## config.mk

```make
export PLATFORM = asap7
export DESIGN_NAME = seg_decoder
export DESIGN_NICKNAME = d
export VERILOG_FILES = /design/src/rtl/seg_decoder.sv
export SDC_FILE = /design/constraint.sdc
export NUM_CORES = 1
export LEC_CHECK = 0
export ABC_AREA = 1
export BUFFER_PORTS_ARGS = -buffer_cell BUFx4_ASAP7_75t_R
export CORE_ASPECT_RATIO = 0.7
export CORE_MARGIN = 0.5
export CORE_UTILIZATION = 50
export CORNER = BC
export DETAILED_ROUTE_END_ITERATION = 6
export PLACE_DENSITY = 0.83
export SYNTH_ARGS = -nofsm -noshare
export SYNTH_HDL_FRONTEND = slang
export SYNTH_SLANG_ARGS = --single-unit
```

## constraint.sdc

```tcl
# times in ps, capacitances in fF
create_clock -name clk -period 760 [get_ports clk]
set_clock_uncertainty 10 [all_clocks]
set_input_delay 114 -clock clk [delete_from_list [all_inputs] [get_ports clk]]
set_output_delay 114 -clock clk [all_outputs]
set_load 0.5 [all_outputs]
```

## src/rtl/seg_decoder.sv

```systemverilog
// Seven-segment display bus decoder: waits for a stable bus pattern, then decodes one digit.
// Optional SEG_DECODER_HEX_EN extends the segment table with hex digits A..F.
module seg_decoder #(
   parameter int unsigned STABLE_CYCLES = 4
) (
   input  logic        clk,
   input  logic        reset_in,
   input  logic [11:0] seg_in,
   output logic        valid,
   output logic        err,
   output logic [1:0]  digit_idx,
   output logic [3:0]  digit_val,
   output logic        dp_out,
   output logic [15:0] hex_word
);

   typedef enum logic [1:0] {IDLE, SETTLE, HOLD} state_t;

   localparam logic [7:0] THRESH = 8'(STABLE_CYCLES);

   state_t      state;
   logic [11:0] seg_q;
   logic [11:0] seg_p;
   logic [7:0]  cnt;

   logic        an_ok;
   logic        seg_ok;
   logic [1:0]  dec_idx;
   logic [3:0]  dec_val;

   always_comb begin
      an_ok   = 1'b0;
      dec_idx = '0;
      case (seg_q[11:8])
         4'b1110: begin an_ok = 1'b1; dec_idx = 2'd0; end
         4'b1101: begin an_ok = 1'b1; dec_idx = 2'd1; end
         4'b1011: begin an_ok = 1'b1; dec_idx = 2'd2; end
         4'b0111: begin an_ok = 1'b1; dec_idx = 2'd3; end
         default: ;
      endcase

      seg_ok  = 1'b1;
      dec_val = '0;
      case (seg_q[7:1])
         7'b0000001: dec_val = 4'h0;
         7'b1001111: dec_val = 4'h1;
         7'b0010010: dec_val = 4'h2;
         7'b0000110: dec_val = 4'h3;
         7'b1001100: dec_val = 4'h4;
         7'b0100100: dec_val = 4'h5;
         7'b0100000: dec_val = 4'h6;
         7'b0001111: dec_val = 4'h7;
         7'b0000000: dec_val = 4'h8;
         7'b0000100: dec_val = 4'h9;
`ifdef SEG_DECODER_HEX_EN
         7'b0001000: dec_val = 4'hA;
         7'b1100000: dec_val = 4'hB;
         7'b0110001: dec_val = 4'hC;
         7'b1000010: dec_val = 4'hD;
         7'b0110000: dec_val = 4'hE;
         7'b0111000: dec_val = 4'hF;
`endif
         default:    seg_ok = 1'b0;
      endcase
   end

   // seg_p holds the previous seg_q so that a change is seen one cycle after sampling
   always_ff @(posedge clk or negedge reset_in) begin
      if (!reset_in) begin
         state     <= IDLE;
         cnt       <= '0;
         seg_q     <= 12'hFFF;
         seg_p     <= 12'hFFF;
         valid     <= 1'b0;
         err       <= 1'b0;
         digit_idx <= '0;
         digit_val <= '0;
         dp_out    <= 1'b0;
         hex_word  <= '0;
      end else begin
         seg_q <= seg_in;
         seg_p <= seg_q;
         valid <= 1'b0;
         err   <= 1'b0;
         if (seg_q[11:8] == 4'hF) begin
            state <= IDLE;
            cnt   <= '0;
         end else if (seg_q != seg_p) begin
            state <= SETTLE;
            cnt   <= '0;
         end else begin
            case (state)
               SETTLE: begin
                  cnt <= cnt + 8'd1;
                  if (cnt == THRESH - 8'd1) begin
                     state <= HOLD;
                     if (an_ok && seg_ok) begin
                        valid                          <= 1'b1;
                        digit_idx                      <= dec_idx;
                        digit_val                      <= dec_val;
                        dp_out                         <= ~seg_q[0];
                        hex_word[{dec_idx, 2'b00} +: 4] <= dec_val;
                     end else begin
                        err <= 1'b1;
                     end
                  end
               end
               HOLD: begin
                  if (cnt != '1) cnt <= cnt + 8'd1;
               end
               default: ;
            endcase
         end
      end
   end

endmodule
```

### Word level (Yosys, flattened, before mapping)

Index checks and enable logic that the tools add are counted.

| cells by class | value |
|---|---|
| add/subtract/negate cells | 2 |
| equal/unequal tests | 20 |
| shift-type cells | 2 |
| mux-type cells | 23 |
| bitwise logic cells | 3 |
| reductions and logical operators | 10 |

Operators by type and width:

| kind | number |
|---|---|
| $pmux W4 S9 | 1 |
| $mux W8 | 3 |
| $bwmux W16 | 1 |
| $eq A4 B4 Y1 const B | 4 |
| $pmux W8 S2 | 1 |
| $shift A4 B6 Y16 const A | 1 |
| $shiftx A4 B6 Y16 | 1 |
| $eq A7 B3 Y1 const B | 2 |
| $eq A7 B6 Y1 const B | 2 |
| $eq A7 B7 Y1 const B | 2 |
| $mux W1 | 12 |
| $ne A12 B12 Y1 | 1 |
| $reduce_or A10 Y1 | 1 |
| $add A8 B1 Y8 const B | 1 |
| $eq A8 B2 Y1 const B | 1 |
| $mux W2 | 4 |
| $ne A8 B8 Y1 const B | 1 |
| $eq A7 B1 Y1 const B | 1 |
| $eq A7 B4 Y1 const B | 1 |
| $eq A7 B5 Y1 const B | 1 |
| $logic_not A7 Y1 | 1 |
| $neg A4 Y6 | 1 |
| $pmux W2 S3 | 1 |
| $reduce_bool A3 Y1 | 2 |
| 10 further kinds | 13 |

| storage, ports and cells | value |
|---|---|
| bits in registers | 59 |
| input port bits | 14 |
| output and inout port bits | 25 |
| logic and storage cells | 70 |

### Depth between registers and ports, before layout

Gate-level depths: netlist of run 1.

| logic depth | value |
|---|---|
| depth after elaboration | 9 |
| mapped depth | 13 |
| mapped depth without buffers | 11 |

### Least setup slack after synthesis of run 1

No wires, ideal clock.

| timing path | value |
|---|---|
| path kind | reg-to-reg |
| from | reg seg_q[5] |
| to | reg hex_word[6] |
| setup time | 15.0 ps |
| data arrival time | 233.6 ps |
| required time | 735.0 ps |
| slack | 501.5 ps |
| stages on the path, launching flop included | 13 |
| path buffers | 1 |
| clock period less this slack | 258.5 ps |
| path through | DFFASRHQNx1 -> NAND2x2 -> INVx1 -> NAND2x1 -> OAI21x1 -> INVx2 -> NAND2x2 -> OAI21x1 -> INVx2 -> NAND2x2 -> BUFx6f -> OAI21x1 -> NAND2x1 |

| on the way | value |
|---|---|
| cells in the longest elaborated chain, start to end | 5 |
| elaborated cells between the ends (all ways) | 19 |
| those cells by class | 10 x eq/ne; 1 x shift; 3 x mux; 1 x bitwise; 4 x reduce/logical |

RTL lines:

| item | RTL line | RTL |
|---|---|---|
| start: declaration | 22 | `logic [11:0] seg_q;` |
| start signal: assignment | 81 | `seg_q <= seg_in;` |
| branches (longest 5 deep; another with $shiftx A4 B6 Y16) | -- |  |
| end signal: indexed assignment | 102 | `hex_word[{dec_idx, 2'b00} +: 4] <= dec_val;` |
| end: declaration | 14 | `output logic [15:0] hex_word` |

Parallel ways; which one is timed is not known.
A chain may end at the register's enable or synchronous reset.

### Final worst setup path of run 1

| timing path | value |
|---|---|
| from | reg seg_q[9] |
| to | reg digit_val[0] |

| on the way | value |
|---|---|
| cells in the longest elaborated chain, start to end | 5 |
| elaborated cells between the ends (all ways) | 12 |
| those cells by class | 6 x eq/ne; 1 x mux; 2 x bitwise; 3 x reduce/logical |

RTL lines:

| item | RTL line | RTL |
|---|---|---|
| $eq A4 B3 Y1 / $eq A4 B4 Y1 (equally long branches) | 34 | `case (seg_q[11:8])` |
| $reduce_or A4 Y1 (no line) | -- |  |
| $mux W1 | 34 |  |
| $logic_and A1 B1 Y1 | 97 | `if (an_ok && seg_ok) begin` |
| $reduce_and A5 Y1 (no line) * | -- |  |
| end signal: assignment | 100 | `digit_val <= dec_val;` |
| end: declaration | 12 | `output logic [3:0] digit_val,` |

Mark *: on every way between the ends. The rest lies on a longest branch, timed or not.

==> results, run 1 <==
- The detailed-route wire length per cell is 1.56 um.
- The number of nets in the layout is 454.
- The count of nets left with antenna violations once routing finished came out at 0.
- The clock tree from TritonCTS is done.
- The area growth from synthesis to layout is 18.4%.
- At the later pin of the worst-skew pair, clock insertion delay measures between 40 and 50 ps.
- Of all flip-flops after synthesis, the portion carrying an async set or reset was 100%.
- Static timing analysis puts the maximum clock frequency at between 3 and 4 GHz.
- The mapped cell area is about 50 um^2.
- The register-to-register path setup slack is ~470 ps.
- The cell taking the most area after synthesis is DFFASRHQNx1.
- Across the whole layout, storage elements account for around 22 um^2.
- Counting instances, the worst hold path has a depth of 1.
- Setup violations remaining at the end of the flow were counted as 0.
- The pre-CTS worst setup slack is around 470 ps.
- By startpoint and endpoint, the worst setup path is classified as flop to flop.
- Counting cells, the worst reg-to-reg path comes to 10.
- In the final layout, the share of cells above drive strength 1 is 21.3%.
- The share of synthesized area occupied by flip-flops and latches is ~45%.
- The maximum fanout encountered on the critical timing path is 18.
- The prevailing post-synth register cell is DFFASRHQNx1.
- The worst max-slew margin expressed relative to the limit is between 50% and 60%.
- In this run the worst hold path is classified as flop to flop.
- Each instance of the synthesized netlist takes up on average between 0.1 and 0.15 um^2.
- The clock passes through at most 2 buffers.
- The via count of the first global-routing pass is around 3000.
- Entering global routing, the biggest net connects 60 pins.
- For this run, the number of Yosys warnings is 1.
- The analysis attributes to cell leakage a power of about 30 nW.
- The count of distinct cell types in the synthesized netlist is 29.
- The clock drives a little under 60 sinks.
- For this block, the initial DRC count from the detailed router was 56.
- The count of final max-slew check failures was 0.
- The via density per instance is around 6.1.
- The fraction of synthesized cell area taken by the top area cell type is between 40% and 50%.
- The clock transition time at the flip-flop clock pins of the worst setup and hold paths is roughly 16 ps.
- The horizontal die dimension is between 10 and 15 um.
- After detailed routing, the number of remaining DRC violations is 0.
- The first detailed-routing pass took 2 iterations.
- The commonest cells after synthesis are 59 x DFFASRHQNx1, 55 x INVx1, 51 x NAND2x1.
- The post-CTS repair timing setup buffer count is 0.
- The number of top-level pins is 39.
- The total number of vias is between 3000 and 4000.
- The endpoint required time on the critical path is about 800 ps.
- The row count is 30.
- During placement, the flow inserted port buffers numbering 38.
- The final critical path takes up 38.0% of the cycle.
- Setup repair after global routing left no endpoint under its margin.
- The layout has slightly below 500 filler cells.
- Synthesis handed over a netlist of between 300 and 400 instances.
- The maximum level of the CTS H-tree is 3.
- Global routing consumed, over all layers together, ~8.8% of the routing resources.
- The final worst-path setup slack is 471 ps.
- The placed wire-length estimate after detailed placement is around 600 um.
- The flow ran to the end, and the final reports show no timing, DRC or antenna violations.
- Once the floorplan was initialized, standard cells occupied about half of the core.
- The final weighted congestion in routability-driven placement is about 0.56.
- The final global-route overflow total is 0.
- The floorplan die height is roughly 9.4 um.
- The number of buffers inserted during clock tree synthesis is 9.
- Counting I/O delays and the setup requirement, the final critical path takes roughly 290 ps.
- The buffer type at the clock tree root is BUFx4.
- STA classifies the critical path startpoint as a flop.
- The area used by multi-input combinational logic is roughly 23 um^2.
- The final-report hold violation count came to 0.
- After synthesis the netlist holds a flip-flop and latch count of a little under 60.
- The placeable core region is 96.2 um^2.
- The transition time of the tightest slew-check pin is 131 ps.
- Setup total negative slack on the finished layout was measured at 0 ps.
- The floorplan step defined a die boundary enclosing around 120 um^2.
- DFFASRHQNx1 is the most common cell in the netlist.
- By area the synthesized netlist is led by DFFASRHQNx1 45%, NAND2x1 8.9%, NAND3x1 8.0%.
- STA puts the critical path data arrival time at 309 ps.
- The worst setup path is captured at a flop.
- Summed over all layers, the routed wires come to 786 um.
- Across the run, the number of max-cap violations was 0.
- The power per cell area is roughly 3700 mW/mm^2.
- The number of antenna repair diodes is 0.
- The post-cts hold buffer count is 0.
- Post-CTS repair changed the size of 0 cells.
- The peak supply drop is around 1100 uV.
- The global-route wire length before repair is between 1 and 1.5 mm.
metal layers:
layer,wire (um),global-route usage [%],part of all wire (%)
M2,294,20.5,37
M3,394,17.0,50
M4,75,3.12,9.5
M5,22,2.82,2.8
M6,0,0,0
M7,0,0,0
sequential cells by signal, indices dropped and copies added, names as in the netlist:
signal,count
hex_word,16
seg_p,12
seg_q,12
cnt,8
digit_val,4
digit_idx,2
state,2
dp_out,1
err,1
valid,1
cells by family (layout without fill, tap and decap cells):
logic type,count (synthesis),after routing,synth area share [%]
compound gates,45,45,10.5
xor+xnor,20,20,6.47
simple gates,142,142,29.9
buf+inv,75,120,8.34
flops,59,59,44.7
other cells,1,59,0.0875
cells in the final DEF, fill, tap and decap left out, types with 4 or more instances in the layout:
master | netlist | layout
OAI21x1 | 31 | 31
TIEHIx1 | 1 | 59
NAND2x2 | 4 | 4
NAND3x1 | 25 | 25
XOR2x2 | 11 | 11
INVx1 | 55 | 55
AND3x1 | 10 | 10
BUFx4 | 0 | 47
DFFASRHQNx1 | 59 | 59
NOR2x1 | 36 | 36
AND2x2 | 4 | 4
XNOR2x2 | 7 | 7
AOI21x1 | 10 | 10
INVx2 | 8 | 8
BUFx12 | 0 | 4
NAND2x1 | 51 | 51
NOR3x1 | 4 | 4
critical path, cell delays in order (launching register included):
cell         delay (ps)
DFFASRHQNx1          61
NOR2x2               16
AND3x1               45
INVx4                16
NAND2x2              17
NOR2x1                9
INVx1                 8
OAI21x1              16
NOR2x2               43
NAND2x1              16
OAI21x1               9
path summary, 6_finish.rpt:
path,start,to
worst max-delay path,seg_q[9]$_DFF_PN1_,digit_val[0]$_DFFE_PN0P_
worst min-delay path,digit_val[2]$_DFFE_PN0P_,digit_val[2]$_DFFE_PN0P_
worst max register to register,seg_q[9]$_DFF_PN1_,digit_val[0]$_DFFE_PN0P_
worst min register to register,digit_val[2]$_DFFE_PN0P_,digit_val[2]$_DFFE_PN0P_
max in group asynchronous,reset_in,seg_p[11]$_DFF_PN1_
min in group asynchronous,reset_in,digit_val[3]$_DFFE_PN0P_
where the power goes:
| part | leakage, nW | internal (mW) | total [mW] | switching, mW |
|---|---|---|---|---|
| combinational | 22.0 | 0.0106 | 0.0258 | 0.0153 |
| sequential | 6.36 | 0.0779 | 0.0818 | 0.00392 |
| clock | 1.74 | 0.0663 | 0.110 | 0.0435 |
metrics by stage:
step	util (%)	power (mW)	instance area [um^2]	instances	hold slack, ps
floorplan	-	0.104	52.5	400	26.9
global placement	59.3	0.109	57.1	489	28.5
global route	61.5	0.223	59.2	505	29.7
detailed placement	59.3	0.110	57.1	489	28.1
finish	61.5	0.217	59.2	505	28.1
CTS	61.5	0.218	59.2	505	28.3
area by class of cell:
type / count / area share, %
clock inverter: 2 / 0.246
clock buffer: 14 / 3.25
timing repair buffer: 38 / 6.55
tap: 60 / 2.96
sequential: 59 / 37.8
tie: 59 / 4.36
inverter: 66 / 5.27
multi-input combinational: 207 / 39.6
No activity file was read; power rests on OpenSTA's default activity.
==> inputs of run 2 (changes only) <==
--- a/config.mk
+++ b/config.mk
@@ -12,7 +12,7 @@
 export CORE_UTILIZATION = 50
 export CORNER = BC
 export DETAILED_ROUTE_END_ITERATION = 6
-export PLACE_DENSITY = 0.83
+export PLACE_DENSITY = 0.86
 export SYNTH_ARGS = -nofsm -noshare
 export SYNTH_HDL_FRONTEND = slang
 export SYNTH_SLANG_ARGS = --single-unit
==> constraint.sdc (replaced) <==
# times in ps, capacitances in fF
create_clock -name clk -period 248 [get_ports clk]
set_clock_uncertainty 10 [all_clocks]
set_input_delay 37.2 -clock clk [delete_from_list [all_inputs] [get_ports clk]]
set_output_delay 37.2 -clock clk [all_outputs]
set_load 0.5 [all_outputs]
==> results, run 2 (synthesis results as in run 1) <==
- Setup repair after global routing could not meet its margin everywhere.
- The total number of vias is 3369 (+9.2%).
- Counting flops per register, the top entry is hex_word.
- By startpoint and endpoint, the worst setup path is classified as flop to flop.
- The timing endpoint of the critical path is hex_word[12]$_DFFE_PN0P_.
- The checks that failed: negative hold slack.
- The count of final max-slew check failures came to 0 (unchanged).
- The final global-route overflow total is 0 (unchanged).
- The fraction of layout cells with a size suffix above 1 is 32.1% (+11 points).
- The via density per instance is 6.04 (-1.1%).
- The tightest min-delay check is of the input port to async pin type.
- The placeable core region is 96.2 um^2 (unchanged).
- The pre-CTS worst setup slack was -4.51 ps (-479 ps).
- The final-report hold violation count is 2 (+2).
- The full die area was 121 um^2 (unchanged).
- The number of antenna repair diodes is 0 (unchanged).
- The M3 routed wirelength is 423 um (+7.4%).
- The top cell types in the final layout, fill and taps aside, are 59 x DFFASRHQNx1, 59 x TIEHIx1, 53 x INVx1, 47 x BUFx4, 45 x NAND2x1.
- The flow ran to the end, but the final reports show violations.
- The endpoint required time on the critical path is 279 ps (-502 ps).
- The most critical setup path has its startpoint at seg_q[1]$_DFF_PN1_.
- TritonCTS built the clock tree.
- The overall fraction of global-route tracks in use is 9.41% (+0.58 points).
- In the final layout, the registers with the most flip-flops are hex_word: 16 flops, seg_p: 12 flops, seg_q: 12 flops.
- The placed wire-length estimate after detailed placement was 676 um (+9.4%).
- The final weighted congestion in routability-driven placement is 0.534 (-5.2%).
- The final standard cell area without fillers came to 64.6 um^2 (+9.1%).
- The count of unresolved DRC violations after routing was 0 (unchanged).
- The arrival time of data at the critical path endpoint came to 277 ps (-32 ps).
- The horizontal die dimension is 13.0 um (unchanged).
- The number of cells traversed by the worst register-to-register path was 11 (+1).
- STA classifies the critical path startpoint as a flop.
- The pin count of the biggest net entering global routing is 60 (unchanged).
- The DRC marker count from the first detailed-route iteration came to 43 (-23%).
- The number of maximum-capacitance violations came to 0 (unchanged).
- The final-layout worst hold slack came to -1.85 ps (-30.0 ps).
- The worst max-slew margin expressed relative to the limit was 59.2% (about the same).
- The flip-flop count of the largest register, all copies and words added is 16 (unchanged).
- The worst-skew pair later-pin latency is 47 ps (about the same).
- The number of nets still failing antenna checks after routing was 0 (unchanged).
- The post-placement cell area is 59.2 um^2 (+3.7%).
- The clock transition time at the flip-flop clock pins of the worst setup and hold paths came to 17 ps (+2 ps).
- The register-to-register path setup slack is 2 ps (-469 ps).
- The clock sink count is 59 (unchanged).
- The element type at the critical path end is a flop.
- The final worst-path setup slack is 1.67 ps (-469 ps).
- The shortest period the worst path allows is 246 ps (-42.8 ps).
- In this run the critical register-to-register path is captured at hex_word[12]$_DFFE_PN0P_.
- The number of buffers inserted during clock tree synthesis was 9 (unchanged).
- The detailed-router iteration count before antenna repair is 3 (+1).
- The maximum level of the CTS H-tree is 3 (unchanged).
- The count of final setup violators is 0 (unchanged).
- The number of top-level pins came to 39 (unchanged).
- The detailed-route wire length per cell is 1.59 um (+2.1%).
- The routed length on M4 came to 112 um (+49%).
- The peak supply drop was 3250 uV (+200%).
- The maximum fanout encountered on the critical timing path is 12 (-6).
- The power per cell area is 10100 mW/mm^2 (+180%).
- The maximum number of buffers from clock root to sink came to 2 (unchanged).
- The transition time of the tightest slew-check pin is 130 ps (-0.151 ps).
- The initial standard-cell utilization of the core is 52.0% (unchanged).
- The leakage power of the design is 35.2 nW (+17%).
- The quantity of I/O buffers inserted on ports was 38 (unchanged).
- The floorplan die height came to 9.37 um (unchanged).
- The via count of the first global-routing pass was 3134 (+5.5%).
- The row count is 30 (unchanged).
- The M2 routed wirelength after detailed routing is 327 um (+11%).
- The number of nets in the layout is 507 (+12%).
- The global-route wire length before repair is 1.43 mm (+7.0%).
- The startpoint of the lowest-slack register-to-register path is seg_q[1]$_DFF_PN1_.
- The growth of design area from synthesis to finish is 29.2%.
- The fraction of the cycle the final worst path needs came to 99.3% (+61 points).
- Clock tree synthesis selected as its root buffer the cell BUFx4.
- The highest achievable clock rate is 4.06 GHz (+17%).
- The final wirelength is 887 um (+13%).
-- run 2: cell count changes in the layout (fill, tap and decap cells not counted), sizes merged --
cell,previous run,this run
NAND2,55,56
BUF,52,103
INV,68,69
-- run 2: per-stage QoR --
step | power, mW | util [%] | setup TNS, ps | std cells | hold slack, ps
finish | 0.653 | 67.1 | 0 | 558 | -1.85
global route | 0.671 | 67.1 | -75.3 | 558 | 2.72
CTS | 0.651 | 65.5 | 0 | 549 | 4.36
detailed placement | 0.343 | 61.5 | -45.9 | 507 | 28.5
global placement | 0.342 | 61.5 | 0 | 507 | 27.9
floorplan | 0.319 | - | -54.3 | 400 | 1.41
-- run 2: where the power goes --
group | switching, mW | leakage [nW] | internal [mW]
clock | 0.133 | 1.48 | 0.169
combinational | 0.0569 | 27.3 | 0.0460
sequential | 0.00899 | 6.36 | 0.239
-- run 2: worst min path at each step --
stage	from	slack [ps]	cells past startpoint	endpoint
3_3_place_gp	dp_out$_DFFE_PN0P_	28	1	dp_out$_DFFE_PN0P_
5_1_grt	reset_in	3	1	hex_word[4]$_DFFE_PN0P_
3_5_place_dp	digit_idx[1]$_DFFE_PN0P_	29	1	digit_idx[1]$_DFFE_PN0P_
4_1_cts	reset_in	4	1	hex_word[5]$_DFFE_PN0P_
6_report	reset_in	-2	1	hex_word[4]$_DFFE_PN0P_
2_1_floorplan	reset_in	1	0	seg_p[0]$_DFF_PN1_
-- run 2: metal layers --
metal | up-vias | part of all wire (%) | global-route usage, %
M1 | 1286 | - | -
M2 | 1818 | 37 | 23.1
M3 | 226 | 48 | 17.4
M4 | 39 | 13 | 3.55
M5 | 0 | 2.6 | 2.47
M6 | 0 | 0 | 0
M7 | - | 0 | 0
-- run 2: timing repair --
action,CTS,global route
hold buffers,24,0
pin swaps,1,28
cloned,1,1
hold endpoints to repair,12,0
setup buffers,1,8
resized for setup,2,11
endpoints found under the setup margin,14,25
-- run 2: final cells by class --
| class | instances | area (um^2) |
|---|---|---|
| clock buffers | 13 | 1.63 |
| clock inverters | 3 | 0.219 |
| fillers | 485 | 31.6 |
| inverters | 66 | 3.24 |
| multi-input cells | 208 | 24.4 |
| flip-flops and latches | 59 | 22.4 |
| well taps | 60 | 1.75 |
| tie cells | 59 | 2.58 |
| repair buffers | 90 | 8.40 |
-- run 2: worst max-delay path, cell delays in order (launching register included) --
cell and delay [ps]:
DFFASRHQNx1 50, BUFx3 20, XNOR2x2 27, NAND2x1 9, NOR2x1 12, NAND2x1 11
NOR2x1 14, NAND3x1 23, NOR2x2 15, BUFx12f 19, NAND3x1 14, NAND2x1 8
==> inputs of run 3 (changes only) <==
--- a/config.mk
+++ b/config.mk
@@ -12,6 +12,7 @@
 export CORE_UTILIZATION = 50
 export CORNER = BC
 export DETAILED_ROUTE_END_ITERATION = 6
+export GPL_TIMING_DRIVEN = 0
 export PLACE_DENSITY = 0.86
 export SYNTH_ARGS = -nofsm -noshare
 export SYNTH_HDL_FRONTEND = slang
==> results, run 3 (synthesis results as in run 1) <==
- The via density per instance is 6.00 (-0.62%).
- The final-report hold violation count is 0 (-2).
- The final weighted congestion in routability-driven placement is 0.537 (+0.51%).
- The endpoint required time on the critical path was 271 ps (-8 ps).
- By startpoint and endpoint, the worst setup path is classified as flop to flop.
- The setup TNS after final layout is -50.1 ps (-50.1 ps).
- The quantity of I/O buffers inserted on ports came to 38 (unchanged).
- The number of antenna repair diodes is 0 (unchanged).
- The shortest period the worst path allows is 253 ps (+6.80 ps).
- The horizontal die dimension came to 13.0 um (unchanged).
- The power per cell area is 9800 mW/mm^2 (-3.1%).
- The fill cell total of the finished layout was 433 (-11%).
- The flow ran to the end, but the final reports show violations.
- The global-route wire length before repair came to 1.49 mm (+4.3%).
- The row count is 30 (unchanged).
- The number of buffers inserted during clock tree synthesis is 9 (unchanged).
- The leakage power of the design is 37.6 nW (+6.9%).
- The via count of the first global-routing pass is 3296 (+5.2%).
- The fraction of the cycle the final worst path needs was 102% (+2.7 points).
- The detailed-route wire length per cell is 1.56 um (-1.5%).
- The placed cell count is 498 (-1.8%).
- The clock transition time at the flip-flop clock pins of the worst setup and hold paths came to 15 ps (-2 ps).
- The element type at the critical path end is a flop.
- The worst setup path is launched from a flop.
- The count of unresolved DRC violations after routing is 0 (unchanged).
- The maximum fanout encountered on the critical timing path is 6 (-6).
- The overall fraction of global-route tracks in use came to 9.90% (+0.49 points).
- The floorplan die height came to 9.37 um (unchanged).
- The full die area is 121 um^2 (unchanged).
- The worst max-slew margin expressed relative to the limit is 50.4% (-8.8 points).
- The placeable core region is 96.2 um^2 (unchanged).
- The detailed-router iteration count before antenna repair came to 4 (+1).
- The transition time of the tightest slew-check pin is 159 ps (+28.3 ps).
- The number of standard cells in the layout, taps in and fillers out is 577 (+3.4%).
- In this run the worst hold path is classified as input port to async pin.
- The fraction of layout cells with a size suffix above 1 is 35.2% (+3.1 points).
- The highest achievable clock rate was 3.95 GHz (-2.7%).
- The buffer type at the clock tree root is BUFx4.
- The count of final setup violators is 14 (+14).
- The placed wire-length estimate after detailed placement is 624 um (-7.7%).
- The flip-flop count of the largest register, all copies and words added is 16 (unchanged).
- The peak supply drop was 3260 uV (+0.10%).
- The utilization after layout is 69.3% (+2.2 points).
- The final-layout worst hold slack was 4.17 ps (+6.02 ps).
- The final wirelength is 903 um (+1.8%).
- The pin count of the biggest net entering global routing is 60 (unchanged).
- In the final layout, the registers with the most flip-flops are hex_word: 16 flops, seg_p: 12 flops, seg_q: 12 flops.
- The final worst-path setup slack was -5.12 ps (-6.80 ps).
- The final global-route overflow total is 0 (unchanged).
- The number of nets in the layout was 526 (+3.7%).
- The maximum number of buffers from clock root to sink is 2 (unchanged).
- The clock sink count is 59 (unchanged).
- The maximum level of the CTS H-tree is 3 (unchanged).
- Setup repair after global routing could not meet its margin everywhere.
- The worst-skew pair later-pin latency is 46 ps (about the same).
- The arrival time of data at the critical path endpoint was 276 ps (about the same).
- Compared with the post-synthesis result, the final layout area differs by 33.4%.
- The most flop-heavy register is hex_word.
- The pre-CTS worst setup slack is -26.6 ps (-22.1 ps).
- The total number of vias was 3462 (+2.8%).
- The clock tree from TritonCTS is done.
- The number of maximum-capacitance violations is 0 (unchanged).
- The initial standard-cell utilization of the core came to 52.0% (unchanged).
- The number of top-level pins is 39 (unchanged).
- The number of nets still failing antenna checks after routing is 0 (unchanged).
- The DRC marker count from the first detailed-route iteration is 58 (+35%).
- The checks that failed: negative setup slack.
- In the layout the commonest cells are 59 x DFFASRHQNx1, 59 x TIEHIx1, 51 x INVx1, 47 x BUFx4, 44 x NAND2x1.
- The count of final max-slew check failures is 0 (unchanged).
run 3: changes by cell type in the layout (fill, tap and decap cells not counted), moves of 2 or more:
cell,before,now
INVx4,1,3
AND3x1,8,10
BUFx2,25,29
BUFx3,24,32
AND3x4,2,0
BUFx6f,2,12
INVx1,53,51
run 3: worst paths after layout:
| check | start | end | slack [ps] | cells past startpoint |
|---|---|---|---|---|
| setup / recovery | seg_q[11]$_DFF_PN1_ | hex_word[5]$_DFFE_PN0P_ | -5 | 13 |
| hold / removal | reset_in | hex_word[4]$_DFFE_PN0P_ | 4 | 2 |
| setup reg to reg | seg_q[11]$_DFF_PN1_ | hex_word[5]$_DFFE_PN0P_ | -5 | 13 |
| hold reg to reg | dp_out$_DFFE_PN0P_ | dp_out$_DFFE_PN0P_ | 28 | 1 |
| max in group asynchronous | reset_in | seg_q[4]$_DFF_PN1_ | 140 | 2 |
| min in group clk | seg_in[3] | seg_q[3]$_DFF_PN1_ | 7 | 3 |
run 3: report_power, final:
group,internal [mW],leakage (nW),switching (mW),total (mW)
Sequential,0.239,6.36,0.00765,0.246
Clock,0.157,1.39,0.138,0.295
Combinational,0.0527,29.8,0.0599,0.113
Total,0.448,37.6,0.205,0.653
run 3: what timing repair did:
item,CTS,global route
hold endpoints to repair,12,7
pin swaps,11,8
gates resized for setup,6,17
setup buffers,32,6
cloned,1,1
hold buffers,24,1
endpoints found under the setup margin,27,26
run 3: metal layers:
layer  routed length (um)  GRT usage (%)
M2                    333           24.5
M3                    447           18.6
M4                    103           3.12
M5                     19           2.64
M6                      0              0
M7                      0              0
run 3: cell type report:
| class | count | area [um^2] | share of cell area [%] |
|---|---|---|---|
| flip-flops and latches | 59 | 22.4 | 33.5 |
| clock inverters | 3 | 0.233 | 0.350 |
| well taps | 60 | 1.75 | 2.62 |
| plain buffers | 9 | 1.22 | 1.84 |
| multi-input cells | 207 | 24.3 | 36.4 |
| tie cells | 59 | 2.58 | 3.87 |
| inverters | 66 | 3.30 | 4.94 |
| repair buffers | 101 | 9.43 | 14.1 |
| clock buffers | 13 | 1.53 | 2.30 |
run 3: worst max-delay path, cell delays in order (launching register included):
cell	delay, ps
DFFASRHQNx1	55
INVx2	11
AND3x1	22
BUFx6f	15
INVx6	7
NAND2x2	12
NOR2x1	9
INVx1	9
OAI21x1	13
BUFx3	18
NOR2x2	15
BUFx6f	20
NAND3x1	9
NAND2x1	9
run 3: stage by stage:
stage / cell area (um^2) / power [mW]
4_1_cts: 65.6 / 0.651
3_5_place_dp: 58.6 / 0.340
6_report: 66.7 / 0.653
2_1_floorplan: 53.0 / 0.319
3_3_place_gp: 58.6 / 0.338
5_1_grt: 66.7 / 0.671
